[config.mk]
export PLATFORM = asap7
export DESIGN_NAME = alu_opy_stage_flat
export DESIGN_NICKNAME = d
export VERILOG_FILES = /design/src/rtl/alu_opy_if.sv /design/src/rtl/alu_opy_stage.sv /design/src/flat_wrapper.sv
export SDC_FILE = /design/constraint.sdc
export NUM_CORES = 1
export LEC_CHECK = 0
export ABC_AREA = 1
export BUFFER_PORTS_ARGS = -buffer_cell BUFx2_ASAP7_75t_R
export CAP_MARGIN = 40
export CORE_ASPECT_RATIO = 1.4
export CORE_MARGIN = 1.2
export CORE_UTILIZATION = 54
export CORNER = BC
export DETAILED_ROUTE_END_ITERATION = 10
export PLACE_DENSITY = 0.79
export SETUP_SLACK_MARGIN = 30.0
export SLEW_MARGIN = 0
export SYNTH_ARGS = -nofsm -noshare
export SYNTH_HDL_FRONTEND = slang
export SYNTH_SLANG_ARGS = --single-unit
[constraint.sdc]
# times in ps, capacitances in fF
create_clock -name CLK -period 209 [get_ports CLK]
set_clock_uncertainty 5 [all_clocks]
set_input_delay 20.9 -clock CLK [delete_from_list [all_inputs] [get_ports CLK]]
set_output_delay 20.9 -clock CLK [all_outputs]
set_load 10 [all_outputs]
[src/rtl/alu_opy_if.sv]
// Operand-Y stage bus: upstream request side and ALU-facing pair side.
interface alu_opy_if #(
  parameter int unsigned WIDTH   = 8,
  parameter int unsigned NUM_SRC = 4,
  parameter int unsigned CNT_W   = 8
);
  localparam int unsigned SEL_W = $clog2(NUM_SRC);

  logic                     IN_VALID;
  logic                     IN_READY;
  logic [WIDTH-1:0]         OPX_IN;
  logic [NUM_SRC*WIDTH-1:0] SRC_BUS;
  logic [SEL_W-1:0]         OPY_SEL;
  logic                     OUT_VALID;
  logic                     OUT_READY;
  logic [WIDTH-1:0]         OPX_OUT;
  logic [WIDTH-1:0]         OPY_OUT;
  logic                     SEL_ERR;
  logic [CNT_W-1:0]         ERR_CNT;

  // Driver of requests and consumer of pairs (upstream + ALU side)
  modport master (
    output IN_VALID, OPX_IN, SRC_BUS, OPY_SEL, OUT_READY,
    input  IN_READY, OUT_VALID, OPX_OUT, OPY_OUT, SEL_ERR, ERR_CNT
  );

  // The operand-Y stage itself
  modport slave (
    input  IN_VALID, OPX_IN, SRC_BUS, OPY_SEL, OUT_READY,
    output IN_READY, OUT_VALID, OPX_OUT, OPY_OUT, SEL_ERR, ERR_CNT
  );
endinterface

[src/rtl/alu_opy_stage.sv]
// Operand-Y select stage: picks Y from NUM_SRC sources, pairs it with X and
// hands the pair to the ALU through a 2-entry valid/ready skid buffer.
module alu_opy_stage #(
  parameter int unsigned WIDTH   = 8,
  parameter int unsigned NUM_SRC = 4,
  parameter int unsigned CNT_W   = 8
) (
  input logic   CLK,
  input logic   RST,
  alu_opy_if.slave bus
);
  localparam int unsigned SEL_W = $clog2(NUM_SRC);

  typedef struct packed {
    logic [WIDTH-1:0] x;
    logic [WIDTH-1:0] y;
    logic             err;
  } pair_t;

  typedef enum logic [1:0] {
    EMPTY = 2'd0,
    ONE   = 2'd1,
    FULL  = 2'd2
  } state_t;

  state_t           state_q, state_d;
  pair_t            main_q, main_d;
  pair_t            skid_q, skid_d;
  pair_t            new_pair;
  logic             out_valid_q, out_valid_d;
  logic             in_ready_q, in_ready_d;
  logic [CNT_W-1:0] cnt_q, cnt_d;
  logic [SEL_W:0]   sel_ext;
  logic             push, pop;

  // Operand-Y mux; out-of-range selects match no source and yield zero
  always_comb begin
    new_pair.x   = bus.OPX_IN;
    new_pair.y   = '0;
    sel_ext      = {1'b0, bus.OPY_SEL};
    new_pair.err = (sel_ext >= (SEL_W+1)'(NUM_SRC));
    for (int i = 0; i < int'(NUM_SRC); i++) begin
      if (bus.OPY_SEL == SEL_W'(i)) new_pair.y = bus.SRC_BUS[i*WIDTH +: WIDTH];
    end
  end

  assign push = bus.IN_VALID & in_ready_q;
  assign pop  = out_valid_q & bus.OUT_READY;

  // Skid-buffer next state, storage updates and saturating error count
  always_comb begin
    state_d = state_q;
    main_d  = main_q;
    skid_d  = skid_q;
    cnt_d   = cnt_q;
    unique case (state_q)
      EMPTY: begin
        if (push) begin
          main_d  = new_pair;
          state_d = ONE;
        end
      end
      ONE: begin
        if (push && pop) begin
          main_d = new_pair;
        end else if (push) begin
          skid_d  = new_pair;
          state_d = FULL;
        end else if (pop) begin
          state_d = EMPTY;
        end
      end
      FULL: begin
        if (pop) begin
          main_d  = skid_q;
          state_d = ONE;
        end
      end
      default: state_d = EMPTY;
    endcase
    if (push && new_pair.err && (cnt_q != {CNT_W{1'b1}})) cnt_d = cnt_q + CNT_W'(1);
    out_valid_d = (state_d != EMPTY);
    in_ready_d  = (state_d != FULL);
  end

  // State and storage registers; reset discards any in-flight pairs
  always_ff @(posedge CLK or posedge RST) begin
    if (RST) begin
      state_q     <= EMPTY;
      main_q      <= '0;
      skid_q      <= '0;
      out_valid_q <= 1'b0;
      in_ready_q  <= 1'b1;
      cnt_q       <= '0;
    end else begin
      state_q     <= state_d;
      main_q      <= main_d;
      skid_q      <= skid_d;
      out_valid_q <= out_valid_d;
      in_ready_q  <= in_ready_d;
      cnt_q       <= cnt_d;
    end
  end

  assign bus.IN_READY  = in_ready_q;
  assign bus.OUT_VALID = out_valid_q;
  assign bus.OPX_OUT   = main_q.x;
  assign bus.OPY_OUT   = main_q.y;
  assign bus.SEL_ERR   = main_q.err;
  assign bus.ERR_CNT   = cnt_q;
endmodule

[src/flat_wrapper.sv]
// flat-port wrapper written by rule: the top's interface ports become plain ports
module alu_opy_stage_flat 
#(
  parameter int unsigned WIDTH   = 8,
  parameter int unsigned NUM_SRC = 4,
  parameter int unsigned CNT_W   = 8
)
  (CLK, RST, bus_IN_VALID, bus_OPX_IN, bus_SRC_BUS, bus_OPY_SEL, bus_OUT_READY, bus_IN_READY, bus_OUT_VALID, bus_OPX_OUT, bus_OPY_OUT, bus_SEL_ERR, bus_ERR_CNT);
  alu_opy_if #(.WIDTH(WIDTH), .NUM_SRC(NUM_SRC), .CNT_W(CNT_W)) bus_i ();
  input logic CLK;
  input logic RST;
  input wire logic [$bits(bus_i.IN_VALID)-1:0] bus_IN_VALID;
  input wire logic [$bits(bus_i.OPX_IN)-1:0] bus_OPX_IN;
  input wire logic [$bits(bus_i.SRC_BUS)-1:0] bus_SRC_BUS;
  input wire logic [$bits(bus_i.OPY_SEL)-1:0] bus_OPY_SEL;
  input wire logic [$bits(bus_i.OUT_READY)-1:0] bus_OUT_READY;
  output wire logic [$bits(bus_i.IN_READY)-1:0] bus_IN_READY;
  output wire logic [$bits(bus_i.OUT_VALID)-1:0] bus_OUT_VALID;
  output wire logic [$bits(bus_i.OPX_OUT)-1:0] bus_OPX_OUT;
  output wire logic [$bits(bus_i.OPY_OUT)-1:0] bus_OPY_OUT;
  output wire logic [$bits(bus_i.SEL_ERR)-1:0] bus_SEL_ERR;
  output wire logic [$bits(bus_i.ERR_CNT)-1:0] bus_ERR_CNT;
  assign bus_i.IN_VALID = bus_IN_VALID;
  assign bus_i.OPX_IN = bus_OPX_IN;
  assign bus_i.SRC_BUS = bus_SRC_BUS;
  assign bus_i.OPY_SEL = bus_OPY_SEL;
  assign bus_i.OUT_READY = bus_OUT_READY;
  assign bus_IN_READY = bus_i.IN_READY;
  assign bus_OUT_VALID = bus_i.OUT_VALID;
  assign bus_OPX_OUT = bus_i.OPX_OUT;
  assign bus_OPY_OUT = bus_i.OPY_OUT;
  assign bus_SEL_ERR = bus_i.SEL_ERR;
  assign bus_ERR_CNT = bus_i.ERR_CNT;
  alu_opy_stage #(.WIDTH(WIDTH), .NUM_SRC(NUM_SRC), .CNT_W(CNT_W)) u_core (.CLK(CLK), .RST(RST), .bus(bus_i));
endmodule
[asap7_excerpts/config.mk]
# Some lines of asap7/config.mk
# A value set with ?= is a default, which the design's own settings replace.
export DONT_USE_CELLS          = *x1p*_ASAP7* *xp*_ASAP7*
export DONT_USE_CELLS          += SDF* ICG*
export IO_PLACER_H             ?= M4
export IO_PLACER_V             ?= M5
export MIN_ROUTING_LAYER       ?= M2
export MIN_CLK_ROUTING_LAYER   ?= M4
export MAX_ROUTING_LAYER       ?= M7
[asap7_excerpts/tech.lef]
# Some lines of asap7/lef/asap7_tech_1x_201209.lef
LAYER M1
  TYPE ROUTING ;
  DIRECTION VERTICAL ;
  PITCH 0.036 ;
  WIDTH 0.018 ;
END M1
LAYER M2
  TYPE ROUTING ;
  DIRECTION HORIZONTAL ;
  WIDTH 0.018 ;
  PITCH 0.045 0.036 ;
END M2
LAYER M3
  TYPE ROUTING ;
  DIRECTION VERTICAL ;
  PITCH 0.036 ;
  WIDTH 0.018 ;
END M3
LAYER M4
  TYPE ROUTING ;
  DIRECTION HORIZONTAL ;
  PITCH 0.048 ;
  WIDTH 0.024 ;
END M4
LAYER M5
  TYPE ROUTING ;
  DIRECTION VERTICAL ;
  PITCH 0.048 ;
  WIDTH 0.024 ;
END M5
LAYER M6
  TYPE ROUTING ;
  DIRECTION HORIZONTAL ;
  PITCH 0.064 ;
  WIDTH 0.032 ;
END M6
LAYER M7
  TYPE ROUTING ;
  DIRECTION VERTICAL ;
  PITCH 0.064 ;
  WIDTH 0.032 ;
  TYPE ROUTING ;
  DIRECTION VERTICAL ;
END M7
# Some lines of asap7/lef/asap7sc7p5t_28_R_1x_220121a.lef
SITE asap7sc7p5t
  CLASS CORE ;
  SIZE 0.054 BY 0.270 ;
END asap7sc7p5t
[asap7_excerpts/setRC.tcl]
# Some lines of asap7/setRC.tcl
# Resistance in kohm and capacitance in fF, per um of wire. Final timing uses extracted values instead.
set_layer_rc -layer M2 -resistance 4.62311E-02 -capacitance 1.84542E-01
set_layer_rc -layer M3 -resistance 3.63251E-02 -capacitance 1.53955E-01
set_layer_rc -layer M4 -resistance 2.03083E-02 -capacitance 1.89434E-01
set_layer_rc -layer M5 -resistance 1.93005E-02 -capacitance 1.71593E-01
set_layer_rc -layer M6 -resistance 1.18619E-02 -capacitance 1.76146E-01
set_layer_rc -layer M7 -resistance 1.25311E-02 -capacitance 1.47030E-01
set_wire_rc -signal -resistance 3.23151E-02 -capacitance 1.73323E-01
set_wire_rc -clock -resistance 5.13971E-02 -capacitance 1.44549E-01
[asap7_excerpts/cells.lib]
/* An excerpt, not the whole library; the values are those that the flow read. It holds, for a
   selection of cell families, the type with the most instances after synthesis of the first run. It
   also covers part of the worst setup path after synthesis of the first run. Some of that path's
   arcs have their delay table, with only the index points near the path's slews and loads. Where
   several tables fit an arc's edges, the slowest sets its delay; tables that set no delay on this
   path are left out. Units and nominal conditions, the same in each file, are given once.
   Everything else is left out. */
/* asap7/lib/NLDM/asap7sc7p5t_INVBUF_RVT_FF_nldm_220122.lib.gz */
library (asap7sc7p5t_INVBUF_RVT_FF_nldm_211120) {
  delay_model : table_lookup;
  capacitive_load_unit (1,ff);
  leakage_power_unit : "1pW";
  time_unit : "1ps";
  voltage_unit : "1V";
  nom_temperature : 0;
  nom_voltage : 0.77;
  operating_conditions (PVT_0P77V_0C) {
    process : 1;
    temperature : 0;
    voltage : 0.77;
  }
  lu_table_template (delay_template_7x7_x1) {
    variable_1 : input_net_transition;
    variable_2 : total_output_net_capacitance;
  }
  cell (BUFx6f_ASAP7_75t_R) {
    area : 0.1458;
    pin (Y) {
      direction : output;
      function : "A";
      max_capacitance : 184.32;
      timing () {
        related_pin : "A";
        timing_sense : positive_unate;
        timing_type : combinational;
        cell_rise (delay_template_7x7_x1) {
          index_1 ("20, 40, 80");
          index_2 ("5.76, 11.52");
          values ( \
            "17.0001, 19.9247", \
            "20.5212, 23.5191", \
            "25.1298, 28.2278" \
          );
        }
        cell_fall (delay_template_7x7_x1) {
          index_1 ("5, 10, 20");
          index_2 ("11.52, 23.04");
          values ( \
            "16.0337, 20.8956", \
            "17.745, 22.5971", \
            "20.795, 25.6444" \
          );
        }
      }
    }
    pin (A) {
      direction : input;
      capacitance : 1.33316;
    }
  }
  cell (INVx2_ASAP7_75t_R) {
    area : 0.05832;
    pin (Y) {
      direction : output;
      function : "!A";
      max_capacitance : 92.16;
      timing () {
        related_pin : "A";
        timing_sense : negative_unate;
        timing_type : combinational;
        cell_fall (delay_template_7x7_x1) {
          index_1 ("20, 40, 80");
          index_2 ("2.88, 5.76, 11.52, 23.04");
          values ( \
            "9.84565, 14.151, 21.0103, 34.3626", \
            "12.6278, 18.3764, 26.9845, 40.8532", \
            "15.9492, 23.5895, 35.3561, 52.8341" \
          );
        }
      }
    }
    pin (A) {
      direction : input;
      capacitance : 1.32045;
    }
  }
}
/* asap7/lib/NLDM/asap7sc7p5t_OA_RVT_FF_nldm_211120.lib.gz */
library (asap7sc7p5t_OA_RVT_FF_nldm_211120) {
  lu_table_template (delay_template_7x7_x1) {
    variable_1 : input_net_transition;
    variable_2 : total_output_net_capacitance;
  }
  cell (OAI21x1_ASAP7_75t_R) {
    area : 0.11664;
    leakage_power () {
      value : 91.5746;
    }
    pin (Y) {
      direction : output;
      function : "(!A1 * !A2) + (!B)";
      max_capacitance : 46.08;
      timing () {
        related_pin : "B";
        timing_sense : negative_unate;
        timing_type : combinational;
        when : "(!A1 * A2)";
        cell_rise (delay_template_7x7_x1) {
          index_1 ("10, 20");
          index_2 ("0.72, 1.44, 2.88");
          values ( \
            "5.77036, 7.0775, 9.24196", \
            "7.50921, 9.28714, 12.1151" \
          );
        }
      }
    }
    pin (A1) {
      direction : input;
      capacitance : 1.23921;
    }
    pin (A2) {
      direction : input;
      capacitance : 1.07892;
    }
    pin (B) {
      direction : input;
      capacitance : 1.37889;
    }
  }
}
/* asap7/lib/NLDM/asap7sc7p5t_SIMPLE_RVT_FF_nldm_211120.lib.gz */
library (asap7sc7p5t_SIMPLE_RVT_FF_nldm_250407) {
  lu_table_template (delay_template_7x7) {
    variable_1 : input_net_transition;
    variable_2 : total_output_net_capacitance;
  }
  cell (NAND2x1_ASAP7_75t_R) {
    area : 0.08748;
    cell_leakage_power : 73.0228;
    leakage_power () {
      value : 73.0228;
    }
    pin (Y) {
      direction : output;
      function : "(!A) + (!B)";
      max_capacitance : 46.08;
    }
    pin (A) {
      direction : input;
      capacitance : 1.07898;
    }
    pin (B) {
      direction : input;
      capacitance : 1.08055;
    }
  }
  cell (NAND2x2_ASAP7_75t_R) {
    area : 0.1458;
    pin (Y) {
      direction : output;
      function : "(!A) + (!B)";
      max_capacitance : 92.16;
      timing () {
        related_pin : "B";
        timing_sense : negative_unate;
        timing_type : combinational;
        cell_rise (delay_template_7x7) {
          index_1 ("10, 20, 40");
          index_2 ("2.88, 5.76, 11.52");
          values ( \
            "10.0419, 14.0515, 21.8378", \
            "12.9648, 17.418, 25.23", \
            "17.103, 22.9483, 32.1045" \
          );
        }
      }
    }
    pin (A) {
      direction : input;
      capacitance : 2.09909;
    }
    pin (B) {
      direction : input;
      capacitance : 2.22176;
    }
  }
}
/* asap7/lib/NLDM/asap7sc7p5t_SEQ_RVT_FF_nldm_220123.lib */
library (asap7sc7p5t_SEQ_RVT_FF_nldm_220123) {
  lu_table_template (delay_template_7x7) {
    variable_1 : input_net_transition;
    variable_2 : total_output_net_capacitance;
  }
  cell (DFFASRHQNx1_ASAP7_75t_R) {
    area : 0.37908;
    leakage_power () {
      value : 190.671;
    }
    pin (QN) {
      direction : output;
      function : "IQN";
      max_capacitance : 46.08;
      timing () {
        related_pin : "CLK";
        timing_sense : non_unate;
        timing_type : rising_edge;
        cell_rise (delay_template_7x7) {
          index_1 ("5, 10");
          index_2 ("0.72, 1.44, 2.88");
          values ( \
            "36.9439, 40.4758, 46.3054", \
            "38.459, 42.001, 47.8334" \
          );
        }
      }
    }
    pin (CLK) {
      direction : input;
      capacitance : 0.503152;
    }
    pin (D) {
      direction : input;
      capacitance : 0.623429;
    }
    pin (RESETN) {
      direction : input;
      capacitance : 0.802909;
    }
    pin (SETN) {
      direction : input;
      capacitance : 1.16446;
    }
    ff (IQN,IQNN) {
      clear : "!SETN";
      clocked_on : "CLK";
      next_state : "!D";
      preset : "!RESETN";
    }
  }
}
### Yosys cells after proc, flatten, opt, wreduce, memory -nomap -nowiden

Index checks and enable logic that the tools add are counted.

| storage, ports and cells | value |
|---|---|
| bits of input ports | 46 |
| output and inout bits | 27 |
| register bits after elaboration | 37 |
| word-level logic and storage cells | 41 |

| cells by class | value |
|---|---|
| multiplexer cells | 14 |
| bitwise operators | 3 |
| reduce and logical (&&, ||, !) cells | 7 |
| equality and inequality tests | 9 |

Operator list:

| cell | count |
|---|---|
| 17-bit 2-to-1 mux | 3 |
| 17-bit case mux with 3 select lines | 1 |
| 8-bit 2-to-1 mux | 4 |
| 2-bit 2-to-1 mux | 5 |
| 2-bit equality test, second input constant | 3 |
| 2-bit by 1-bit != test with 1-bit output, second input constant | 3 |
| 2-bit case mux with 3 select lines | 1 |
| 2-bit by 1-bit equality test with 1-bit output, second input constant | 2 |
| 2-bit zero test | 2 |
| 4-bit AND reduction | 1 |
| 3-bit AND reduction | 1 |
| 3-bit nonzero test | 1 |
| 1-bit AND | 2 |
| 2-bit != test, second input constant | 1 |
| 2-bit nonzero test | 1 |
| 1-bit logical AND | 1 |
| 1-bit NOT | 1 |

### Longest topological paths before layout

Gate-level depths: netlist of the first run.

| depth | value |
|---|---|
| depth after elaboration | 7 |
| gate-level depth with buffers | 9 |

### Worst setup path after synthesis of the first run

No wires, ideal clock.

| timing | value |
|---|---|
| path type | register to register |
| start point | reg u_core.in_ready_q (netlist: u_core.bus.IN_READY) |
| end point | reg u_core.main_q, in the netlist u_core.bus.OPX_OUT[1] |
| setup time | 15.1 ps |
| data required time | 188.9 ps |
| buffers on the path | 2 |
| stages on the path, launching flop included | 9 |
| arrival | 163.7 ps |
| setup slack | 25.2 ps |
| path through | DFFASRHQNx1 > INVx2 > NAND2x1 > OAI21x1 > BUFx6f > NAND2x2 > BUFx6f > NAND2x1 > OAI21x1 |

| on the way | value |
|---|---|
| word-level cells in the longest chain between the ends | 4 |
| elaborated cells on any way between the ends | 5 |

RTL lines:

| item | line | text |
|---|---|---|
| start: declaration | alu_opy_stage.sv:31 | `logic in_ready_q, in_ready_d;` |
| start signal: assignment | alu_opy_stage.sv:100 | `in_ready_q <= in_ready_d;` |
| 1-bit AND * | alu_opy_stage.sv:47 | `assign push = bus.IN_VALID & in_ready_q;` |
| 1-bit logical AND | alu_opy_stage.sv:64 | `if (push && pop) begin` |
| 2-bit by 1-bit != test with 1-bit output (no source line) | -- |  |
| 4-bit AND reduction (no source line) * | -- |  |
| end signal: assignment | alu_opy_stage.sv:97 | `main_q <= main_d;` |
| end: declaration | alu_opy_stage.sv:27 | `pair_t main_q, main_d;` |

Every way passes the cells marked *; elsewhere a longest branch is shown, timed or not.
A chain may end at the register's enable or synchronous reset.

### Final worst setup path of the first run

| timing | value |
|---|---|
| start point | reg u_core.state_q[1] |
| end point | reg u_core.skid_q[1] (netlist name) |

| on the way | value |
|---|---|
| word-level cells in the longest chain between the ends | 2 |

RTL lines:

| item | line | text |
|---|---|---|
| start: declaration | alu_opy_stage.sv:26 | `state_t state_q, state_d;` |
| start signal: assignment | alu_opy_stage.sv:96 | `state_q <= state_d;` |
| 2-bit by 1-bit equality test with 1-bit output | alu_opy_stage.sv:56 | `unique case (state_q)` |
| 3-bit AND reduction (no source line) | -- |  |
| end signal: assignment | alu_opy_stage.sv:98 | `skid_q <= skid_d;` |
| end: declaration | alu_opy_stage.sv:28 | `pair_t skid_q, skid_d;` |

Every way passes these cells.

### Cells and area after synthesis of the first run, for the excerpt's cell types

Instances and area:

| cell | count | area (µm²) |
|---|---|---|
| NAND2x1 | 49 | 4.287 |
| DFFASRHQNx1 | 36 | 13.647 |
| OAI21x1 | 34 | 3.966 |
| INVx2 | 5 | 0.292 |
| NAND2x2 | 4 | 0.583 |
| BUFx6f | 3 | 0.437 |
| types not in the excerpt (13) | 124 | 12.699 |
| all cells | 255 | 35.911 |

### Slew, load and delay along the worst setup path after synthesis of the first run

No wires, ideal clock.

| start of the path | value |
|---|---|
| path type | register to register |
| launch clock arrival | 0.0 ps |

Arcs:

| cell | timing arc | edges | input slew (ps) | fanout | load capacitance (fF) | cell delay (ps) |
|---|---|---|---|---|---|---|
| DFFASRHQNx1 | CLK to QN | rise to rise | 0.0 | 2 | 2.37 | 42.7 |
| INVx2 | A to Y | rise to fall | 24.3 | 2 | 11.08 | 21.7 |
| NAND2x1 | B to Y | fall to rise | 30.9 | 2 | 1.71 | 16.1 |
| OAI21x1 | A2 to Y | rise to fall | 18.6 | 1 | 1.33 | 9.7 |
| BUFx6f | A to Y | fall to fall | 12.7 | 10 | 14.16 | 19.7 |
| NAND2x2 | B to Y | fall to rise | 15.5 | 6 | 6.98 | 17.6 |
| BUFx6f | A to Y | rise to rise | 26.9 | 10 | 10.79 | 20.8 |
| NAND2x1 | B to Y | rise to fall | 14.6 | 1 | 1.38 | 8.8 |
| OAI21x1 | B to Y | fall to rise | 16.5 | 1 | 0.62 | 6.7 |

| end of the path | value |
|---|---|
| arrival | 163.7 ps |
| data required time | 188.9 ps |
| setup slack | 25.2 ps |

==> results_dict.tcl, run 1 <==
set metrics [dict create \
    syn_avg_cell_area_sq_um 0.141 \
    combPwrFrac 0.621 \
    worst_path_dominant_cell_family "flip-flops" \
    r2r_slack_ps 34 \
    grt_pass1_wl_um 1050 \
    timing.hold.ws_ps 2.45 \
    final_cell_mix "BUFx2, NAND2x1, DFFASRHQNx1, TIEHIx1, OAI21x1" \
    hp-class "input pin to register" \
    finalHoldViolCount 0 \
    rsz0062_at_grt "yes" \
    drv_cap 0 \
    synth-seq-cells 36 \
    critical_path_arrival_ps 194 \
    drt_iter0_drc 49 \
    post-place-cells 419 \
    worst_r2r_endpoint "u_core.skid_q[1]" \
    end_kind "register" \
    htreeDepth 2 \
    yosysTopAreaCellShare 0.380 \
    setup_viol 0 \
    power_frac_clock 0.087 \
    p_sw_uw 895 \
    core_area_sq_um 64.3 \
    slew_violations 0 \
    synthDistinctLibCells 19 \
    worst_slew_pin_slew_ps 90.3 \
    track_usage 0.0693 \
    die-area_sq_um 112 \
    yosysWarnings 1 \
    die_w_um 9.29 \
    wl_um 592 \
    syn_area_sq_um 35.9 \
    worstPathRequired_ps 228 \
    period_share 0.838 \
    avgViaCountPerCell 5.41 \
    yosysSeqAreaShare 0.380 \
    pwr-share-seq 0.292 \
    switching_share 0.499 \
    ir_drop_v 0.00727 \
    p_leak_nw 22.5 \
    slowest_delay_ps 58 \
    layout_commonest_cell "BUFx2" \
    dr.pass1.iters 3 \
    synth_area_leaders "DFFASRHQNx1, NAND3x1, NAND2x1, OAI21x1, NOR2x1" \
    clockBufferDepth 2 \
    nFillCells 350 \
    p_per_area_nw_per_um2 39600 \
    ioPinCount 73 \
    rr_worst_depth 6 \
    start_util 0.559 \
    cts_tree "done" \
    cp_slowest_cell "DFFASRHQNx1" \
    crit_fanout 16 \
    layout.cells.non_filler 441 \
    cts_root_buffer "BUFx2" \
    syn_inst 255 \
    min_period_ps 175 \
    port_buffers 63 \
    drc 0 \
    path_buf_inv 2 \
    core.rowCount 35 \
    grt_pass1_vias 2537 \
    nets 417 \
    worst_hold_path.endpoint "u_core.skid_q[11]" \
    slew_headroom 0.718 \
    holdPathStages 3 \
    cts.sinks 36 \
    timing.fmax_ghz 5.71 \
    clk_latency_ps 38 \
    area_delta_synth_final_pct 26.4 \
    routedWlPerCell_um 1.34 \
    die_y_um 12.0 \
    worstSetupPathType "register to register" \
    layout-drive-gt1-share 0.294 \
    r2r_start "u_core.state_q[1]" \
    worst_setup_path_start_kind "register" \
    setup_tns_ps 0 \
    gr-total-overflow 0 \
    clk_pin_slew_ps 24 \
    gp_congestion 0.516 \
    antenna_left 0 \
    yosysTopAreaCell "DFFASRHQNx1" \
    min_from "bus_OPX_IN[2]" \
    hpwl_um 494 \
    cp_cell_sequence "BUFx3 > NAND2x1 > NOR2x1 > BUFx3 > OAI21x1 > OAI21x1" \
    grt_max_degree 34 \
    cts_buffers 5 \
    p_int_uw 900 \
    num_vias 2387 \
    outcome "complete, no violations" \
    antennaDiodeCount 0 \
]
-- stage by stage --
| stage | setup slack [ps] | power [mW] | utilization | cell area, sq um |
|---|---|---|---|---|
| after floorplan | 27.4 | 1.48 | - | 37.8 |
| after global placement | 34.1 | 1.60 | 0.676 | 43.5 |
| after detailed placement | 30.0 | 1.61 | 0.676 | 43.5 |
| after CTS | 29.7 | 1.78 | 0.700 | 45.0 |
| after global routing | 28.1 | 1.86 | 0.706 | 45.4 |
| final | 33.8 | 1.80 | 0.706 | 45.4 |
-- repair_timing --
| item | in CTS | in global routing |
|---|---|---|
| hold buffers | 10 | 0 |
| pin swaps | 0 | 1 |
| setup buffers | 1 | 4 |
| endpoints found under the hold margin | 25 | 0 |
| resized for setup | 2 | 2 |
| endpoints found under the setup margin | 13 | 14 |
-- power groups by stage --
stage	combinational (mW)	sequential, mW	clock (mW)
finish	1.12	0.524	0.156
global route	1.17	0.531	0.165
CTS	1.09	0.524	0.158
detailed placement	1.08	0.534	0
global placement	1.07	0.531	0
floorplan	0.953	0.527	0
-- final cells by class --
cell class,count,area [sq um],share of cell area
multi-input cells,168,18.9,0.416
flip-flops and latches,36,13.6,0.301
repair buffers,89,6.87,0.151
well taps,70,2.04,0.0450
tie cells,45,1.97,0.0434
inverters,26,1.25,0.0276
clock buffers,7,0.714,0.0157
-- tightest hold or removal path, stage by stage --
cell	delay, ps
BUFx2	10
BUFx2	13
AO21x1	15
-- kinds of logic after synthesis --
logic type             Yosys count  synth area share
AND/OR/NAND/NOR                116             0.372
AO/OA/AOI/OAI                   52             0.154
buffers and inverters           49            0.0914
flip-flops                      36             0.380
other                            2           0.00244
-- synth_stat cells --
cell         number
AND2x2            1
AO21x1           18
BUFx2            14
BUFx3             5
BUFx6f            3
BUFx8             1
DFFASRHQNx1      36
INVx1            21
INVx2             5
NAND2x1          49
NAND2x2           4
NAND3x1          32
NOR2x1           20
NOR2x2            1
NOR3x1            8
OAI21x1          34
OR2x2             1
TIEHIx1           1
TIELOx1           1
-- flip-flops by register name (all words and copies together), names as in the netlist --
signal,flops
u_core.bus.OPX_OUT,8
u_core.state_q,2
u_core.bus.OPY_OUT,8
u_core.bus.OUT_VALID,1
u_core.bus.IN_READY,1
u_core.skid_q,16
-- worst max path at each step --
stage,start,end,slack (ps),cells after the start
after global placement,u_core.state_q[1],u_core.bus.OPX_OUT[2],34,5
after CTS,u_core.state_q[1],u_core.bus.OPX_OUT[0],30,6
after global routing,u_core.state_q[1],u_core.skid_q[12],28,6
after floorplan,u_core.state_q[1],u_core.bus.OPX_OUT[1],27,8
final,u_core.state_q[1],u_core.skid_q[1],34,6
after detailed placement,u_core.state_q[1],u_core.bus.OPX_OUT[0],30,5
-- layer usage --
metal	up-vias	wire [um]	track usage
M1	991	-	-
M2	1252	205	0.133
M3	116	304	0.149
M4	28	55	0.0257
M5	0	27	0.0291
M6	0	0	0
M7	-	0	0
Note: power is estimated with default switching activity, not from simulation.
==> run 2, diff against run 1 <==
Clock period 209 ps to 170 ps, I/O delays scaled along.
==> run 2 against run 1 <==
Against the previous run: the flow now finishes with violations (negative setup slack); power grew 45%; die area unchanged; critical endpoint is now u_core.state_q[0]; first-iteration DRC count down 37%; final area is 10% higher; via count is 5.6% higher; largest power group unchanged.
==> results_dict.tcl, run 2 (synthesis results as in run 1) <==
set metrics [dict create \
    outcome "finished with violations" \
    violations "negative setup slack" \
    worstSetupPathType "register to register" \
    worstPathRequired_ps 191 \
    start_util 0.559 \
    critical_path_arrival_ps 192 \
    slowest_delay_ps 59 \
    min_from "bus_SRC_BUS[4]" \
    p_sw_mw 1.22 \
    hp-class "input pin to register" \
    cts_tree "done" \
    r2r_start "u_core.state_q[1]" \
    end_kind "register" \
    layout.cells.non_filler 464 \
    core.rowCount 35 \
    post-place-cells 422 \
    power_frac_clock 0.073 \
    layout-drive-gt1-share 0.381 \
    ir_drop_v 0.0112 \
    setup_viol 5 \
    clockBufferDepth 2 \
    die_w_um 9.29 \
    port_buffers 63 \
    timing.fmax_ghz 5.83 \
    drv_cap 0 \
    avgViaCountPerCell 5.43 \
    switching_share 0.470 \
    antennaDiodeCount 0 \
    core_area_sq_um 64.3 \
    area_delta_synth_final_pct 39.5 \
    nets 440 \
    pre_cts_ws_ps 2.89 \
    wl_m4_um 62 \
    cp_slowest_cell "DFFASRHQNx1" \
    p_int_mw 1.38 \
    power_mw 2.60 \
    gp_congestion 0.528 \
    crit_fanout 4 \
    worst_slew_pin_slew_ps 79.7 \
    grt_max_degree 28 \
    die-area_sq_um 112 \
    finalHoldViolCount 0 \
    worst_setup_path_start_kind "register" \
    grt_pass1_wl_um 1140 \
    cts_root_buffer "BUFx2" \
    cts.sinks 36 \
    drc 0 \
    p_leak_nw 27.3 \
    highest_layer "M5" \
    largest_reg_flops 16 \
    fin_area_sq_um 50.1 \
    slew_headroom 0.751 \
    routedWlPerCell_um 1.47 \
    wl_um 681 \
    dr.pass1.iters 4 \
    min_period_ps 171 \
    p_per_area_nw_per_um2 51900 \
    grt_pass1_vias 2575 \
    final_cell_mix "BUFx2, NAND2x1, DFFASRHQNx1, TIEHIx1, OAI21x1" \
    post-route-worst-setup-slack_ps -1.43 \
    clk_pin_slew_ps 23 \
    cp_cell_sequence "INVx2 > OAI21x1 > BUFx3 > BUFx6f > OR2x2 > AND2x2" \
    drt_iter0_drc 31 \
    antenna_left 0 \
    regMostFlops "u_core.skid_q" \
    cts_buffers 5 \
    gr-total-overflow 0 \
    placed_cell_area_sq_um 44.1 \
    track_usage 0.0759 \
    hpwl_um 511 \
    num_vias 2521 \
    clk_latency_ps 37 \
    wl_m2_um 222 \
    nFillCells 299 \
    htreeDepth 2 \
    combPwrFrac 0.673 \
    layout_commonest_cell "BUFx2" \
    ioPinCount 73 \
    rsz0062_at_grt "yes" \
    pwr-share-seq 0.254 \
    die_y_um 12.0 \
    period_share 1.01 \
    slew_violations 0 \
    startpoint "u_core.state_q[1]" \
    m3_length_um 367 \
]
-- run 2: cell count changes in the layout (fill, tap and decap cells not counted), moves of 2 or more --
cell     before  now
BUFx8         2    0
NAND2x2       4    9
NOR2x2        1    5
BUFx6f        2   28
BUFx12f       0    2
INVx2         4   12
BUFx2        78   71
NAND2x1      49   44
NOR2x1       20   16
INVx1        20   12
BUFx3        13   17
-- run 2: path summary, 6_finish.rpt --
path | end | slack [ps] | depth (start not counted)
worst max-delay path | u_core.state_q[0] | -1 | 6
worst min-delay path | u_core.skid_q[5] | 3 | 5
worst max register to register | u_core.state_q[0] | -1 | 6
worst min register to register | u_core.skid_q[4] | 34 | 1
max in group asynchronous | u_core.skid_q[1] | 97 | 5
min in group asynchronous | u_core.bus.OPY_OUT[3] | 10 | 4
-- run 2: layout make-up --
type,instances,area [sq um],area share
Multi-Input combinational cell,168,19.6,0.390
Sequential cell,36,13.6,0.272
Tie cell,45,1.97,0.0393
Tap cell,70,2.04,0.0408
Clock buffer,7,0.671,0.0134
Inverter,26,1.37,0.0274
Timing Repair Buffer,112,10.8,0.216
-- run 2: what timing repair did --
item                                    in CTS  in global routing
pin swaps                                    7                 11
cloned                                       2                  0
hold buffers                                19                  0
endpoints found under the setup margin      53                 54
resized for setup                           36                 45
hold endpoints to repair                    26                  0
setup buffers                                8                  6
-- run 2: through the flow --
step           setup TNS, ps   util  hold WS, ps
2_1_floorplan           -139      -         14.9
3_3_place_gp               0  0.686         26.9
3_5_place_dp               0  0.686         27.5
4_1_cts                    0  0.748         2.30
5_1_grt                -59.7  0.779         2.56
6_report               -3.29  0.779         3.02
-- run 2: critical path: cells and delay by family, from the launching register on --
kind | cells | cell delay [ps]
flops | 1 | 59
simple gates | 2 | 28
compound gates | 1 | 19
buf+inv | 3 | 46
-- run 2: power groups by stage --
stage          Combinational [mW]  Sequential [mW]  Clock [mW]
2_1_floorplan                1.19            0.647           0
3_3_place_gp                 1.36            0.653           0
3_5_place_dp                 1.38            0.657           0
4_1_cts                      1.57            0.647       0.190
5_1_grt                      1.81            0.669       0.199
6_report                     1.75            0.661       0.190
-- run 2: layer usage --
layer	global-route usage	vias to the layer above
M1	-	1036
M2	0.144	1332
M3	0.165	125
M4	0.0286	28
M5	0.0309	0
M6	0	0
M7	0	-
==> run 3, diff against run 2 <==
Settings changed: CELL_PAD_IN_SITES_DETAIL_PLACEMENT set to 2, CELL_PAD_IN_SITES_GLOBAL_PLACEMENT set to 2, CORE_UTILIZATION 54 to 35.
==> run 3 against run 2 <==
Against the previous run: the flow now finishes without violations; critical path type unchanged; count of clock-buffer cells in the layout is the same; maximum frequency grew 1.4%; combinational power is essentially flat; via count grew 3.1%; critical endpoint is now u_core.skid_q[11]; non-clock buffer count grew 7; clock power grew 23%; power grew 3.8%.
==> results_dict.tcl, run 3 (synthesis results as in run 1) <==
set metrics [dict create \
    drc 0 \
    crit_fanout 8 \
    worst_setup_path_start_kind "register" \
    setup_viol 0 \
    layout_commonest_cell "BUFx2" \
    clockBufferDepth 2 \
    cts_tree "done" \
    core_area_sq_um 98.4 \
    cp_slowest_cell "DFFASRHQNx1" \
    wl_um 888 \
    area_delta_synth_final_pct 44.1 \
    cts.sinks 36 \
    p_leak_nw 28.4 \
    core.rowCount 43 \
    finalHoldViolCount 0 \
    worst_hold_path.endpoint "u_core.skid_q[2]" \
    cp_cell_sequence "BUFx3 > NAND2x2 > NOR2x2 > BUFx6f > NOR2x2 > AO21x1" \
    min_from "bus_SRC_BUS[1]" \
    rr_worst_depth 6 \
    holdPathStages 5 \
    worstSetupPathType "register to register" \
    outcome "complete, no violations" \
    track_usage 0.0677 \
    hpwl_um 641 \
    antennaDiodeCount 0 \
    dr.pass1.iters 4 \
    layout-drive-gt1-share 0.440 \
    avgViaCountPerCell 5.33 \
    slew_violations 0 \
    ioPinCount 73 \
    slowest_delay_ps 56 \
    regMostFlops "u_core.skid_q" \
    die_w_um 11.0 \
    slew_headroom 0.759 \
    start_util 0.365 \
    grt_pass1_vias 2842 \
    worst_r2r_endpoint "u_core.skid_q[11]" \
    critical_path_arrival_ps 194 \
    min_period_ps 169 \
    worst_slew_pin_slew_ps 77.0 \
    hp-class "input pin to register" \
    htreeDepth 2 \
    routedWlPerCell_um 1.82 \
    grt_pass1_wl_um 1390 \
    antenna_left 0 \
    path_common_cell "NOR2x2" \
    gp_congestion 0.518 \
    largest_reg_flops 16 \
    worstPathRequired_ps 195 \
    nFillCells 673 \
    drv_cap 0 \
    r2r_start "u_core.state_q[1]" \
    clk_pin_slew_ps 17 \
    nets 447 \
    rsz0062_at_grt "yes" \
    port_buffers 63 \
    final_cell_mix "BUFx2, DFFASRHQNx1, TIEHIx1, NAND2x1, OAI21x1" \
    clk_latency_ps 42 \
    drt_iter0_drc 34 \
    ir_drop_v 0.0155 \
    cts_buffers 5 \
    post-place-cells 438 \
    gr-total-overflow 0 \
    die_y_um 14.4 \
    cts_root_buffer "BUFx4" \
    timing.fmax_ghz 5.92 \
    num_vias 2600 \
    p_per_area_nw_per_um2 52100 \
    layout.cells.non_filler 488 \
    grt_max_degree 27 \
    die-area_sq_um 158 \
    setup_tns_ps 0 \
    end_kind "register" \
    period_share 0.994 \
    r2r_slack_ps 1 \
]
-- run 3: layer usage --
| metal | share of wire | global-route usage | routed length (um) | vias up |
|---|---|---|---|---|
| M2 | 0.34 | 0.119 | 303 | 1410 |
| M6 | 0 | 0 | 0 | 0 |
| M5 | 0.042 | 0.0265 | 37 | 2 |
| M4 | 0.062 | 0.0244 | 55 | 37 |
| M7 | 0 | 0 | 0 | - |
| M1 | - | - | - | 1052 |
| M3 | 0.55 | 0.156 | 492 | 99 |
-- run 3: per-stage QoR --
step	instance area [sq um]	setup slack, ps	utilization	hold WS, ps	total power [mW]
3_3_place_gp	44.5	7.09	0.453	29.2	2.02
5_1_grt	51.7	-5.80	0.526	1.58	2.79
2_1_floorplan	38.1	-11.6	-	14.9	1.84
3_5_place_dp	44.5	5.41	0.453	29.5	2.04
4_1_cts	49.8	3.84	0.506	0.295	2.54
6_report	51.7	0.970	0.526	0.953	2.70
-- run 3: area by class of cell --
cell class	count	area, sq um	share of cell area
clock buffer	7	0.816	0.0158
clock inverter	1	0.0729	0.00141
inverter	26	1.49	0.0287
multi-input combinational	168	20.1	0.389
sequential	36	13.6	0.264
tap	86	2.51	0.0485
tie	45	1.97	0.0380
timing repair buffer	119	11.1	0.215
-- run 3: how the worst max path moves through the flow --
stage	slack [ps]	end	startpoint	cells after the start
floorplan	-12	u_core.bus.OPX_OUT[1]	u_core.state_q[1]	8
global placement	7	u_core.state_q[0]	u_core.state_q[1]	5
detailed placement	5	u_core.state_q[0]	u_core.state_q[1]	5
CTS	4	u_core.bus.OPX_OUT[2]	u_core.state_q[0]	8
global route	-6	u_core.bus.OPY_OUT[2]	u_core.state_q[1]	7
finish	1	u_core.skid_q[11]	u_core.state_q[1]	6
-- run 3: worst max-delay path: cells and delay by family (launching register included) --
kind | cells | cell delay, ps
DFF | 1 | 56
buffers and inverters | 2 | 43
and+or+nand+nor | 3 | 32
AOI/OAI and AO/OA | 1 | 13
-- run 3: timing repair --
item | CTS | global route
gates resized for setup | 77 | 22
gates cloned | 3 | 0
hold buffers | 21 | 0
setup buffers | 4 | 14
setup endpoints to repair | 52 | 53
pin swaps | 4 | 4
hold endpoints to repair | 29 | 0
-- run 3: power breakdown --
group / switching (mW) / internal, mW / total [mW]
clock: 0.112 / 0.120 / 0.233
combinational: 1.04 / 0.738 / 1.78
sequential: 0.134 / 0.550 / 0.684
total: 1.29 / 1.41 / 2.70
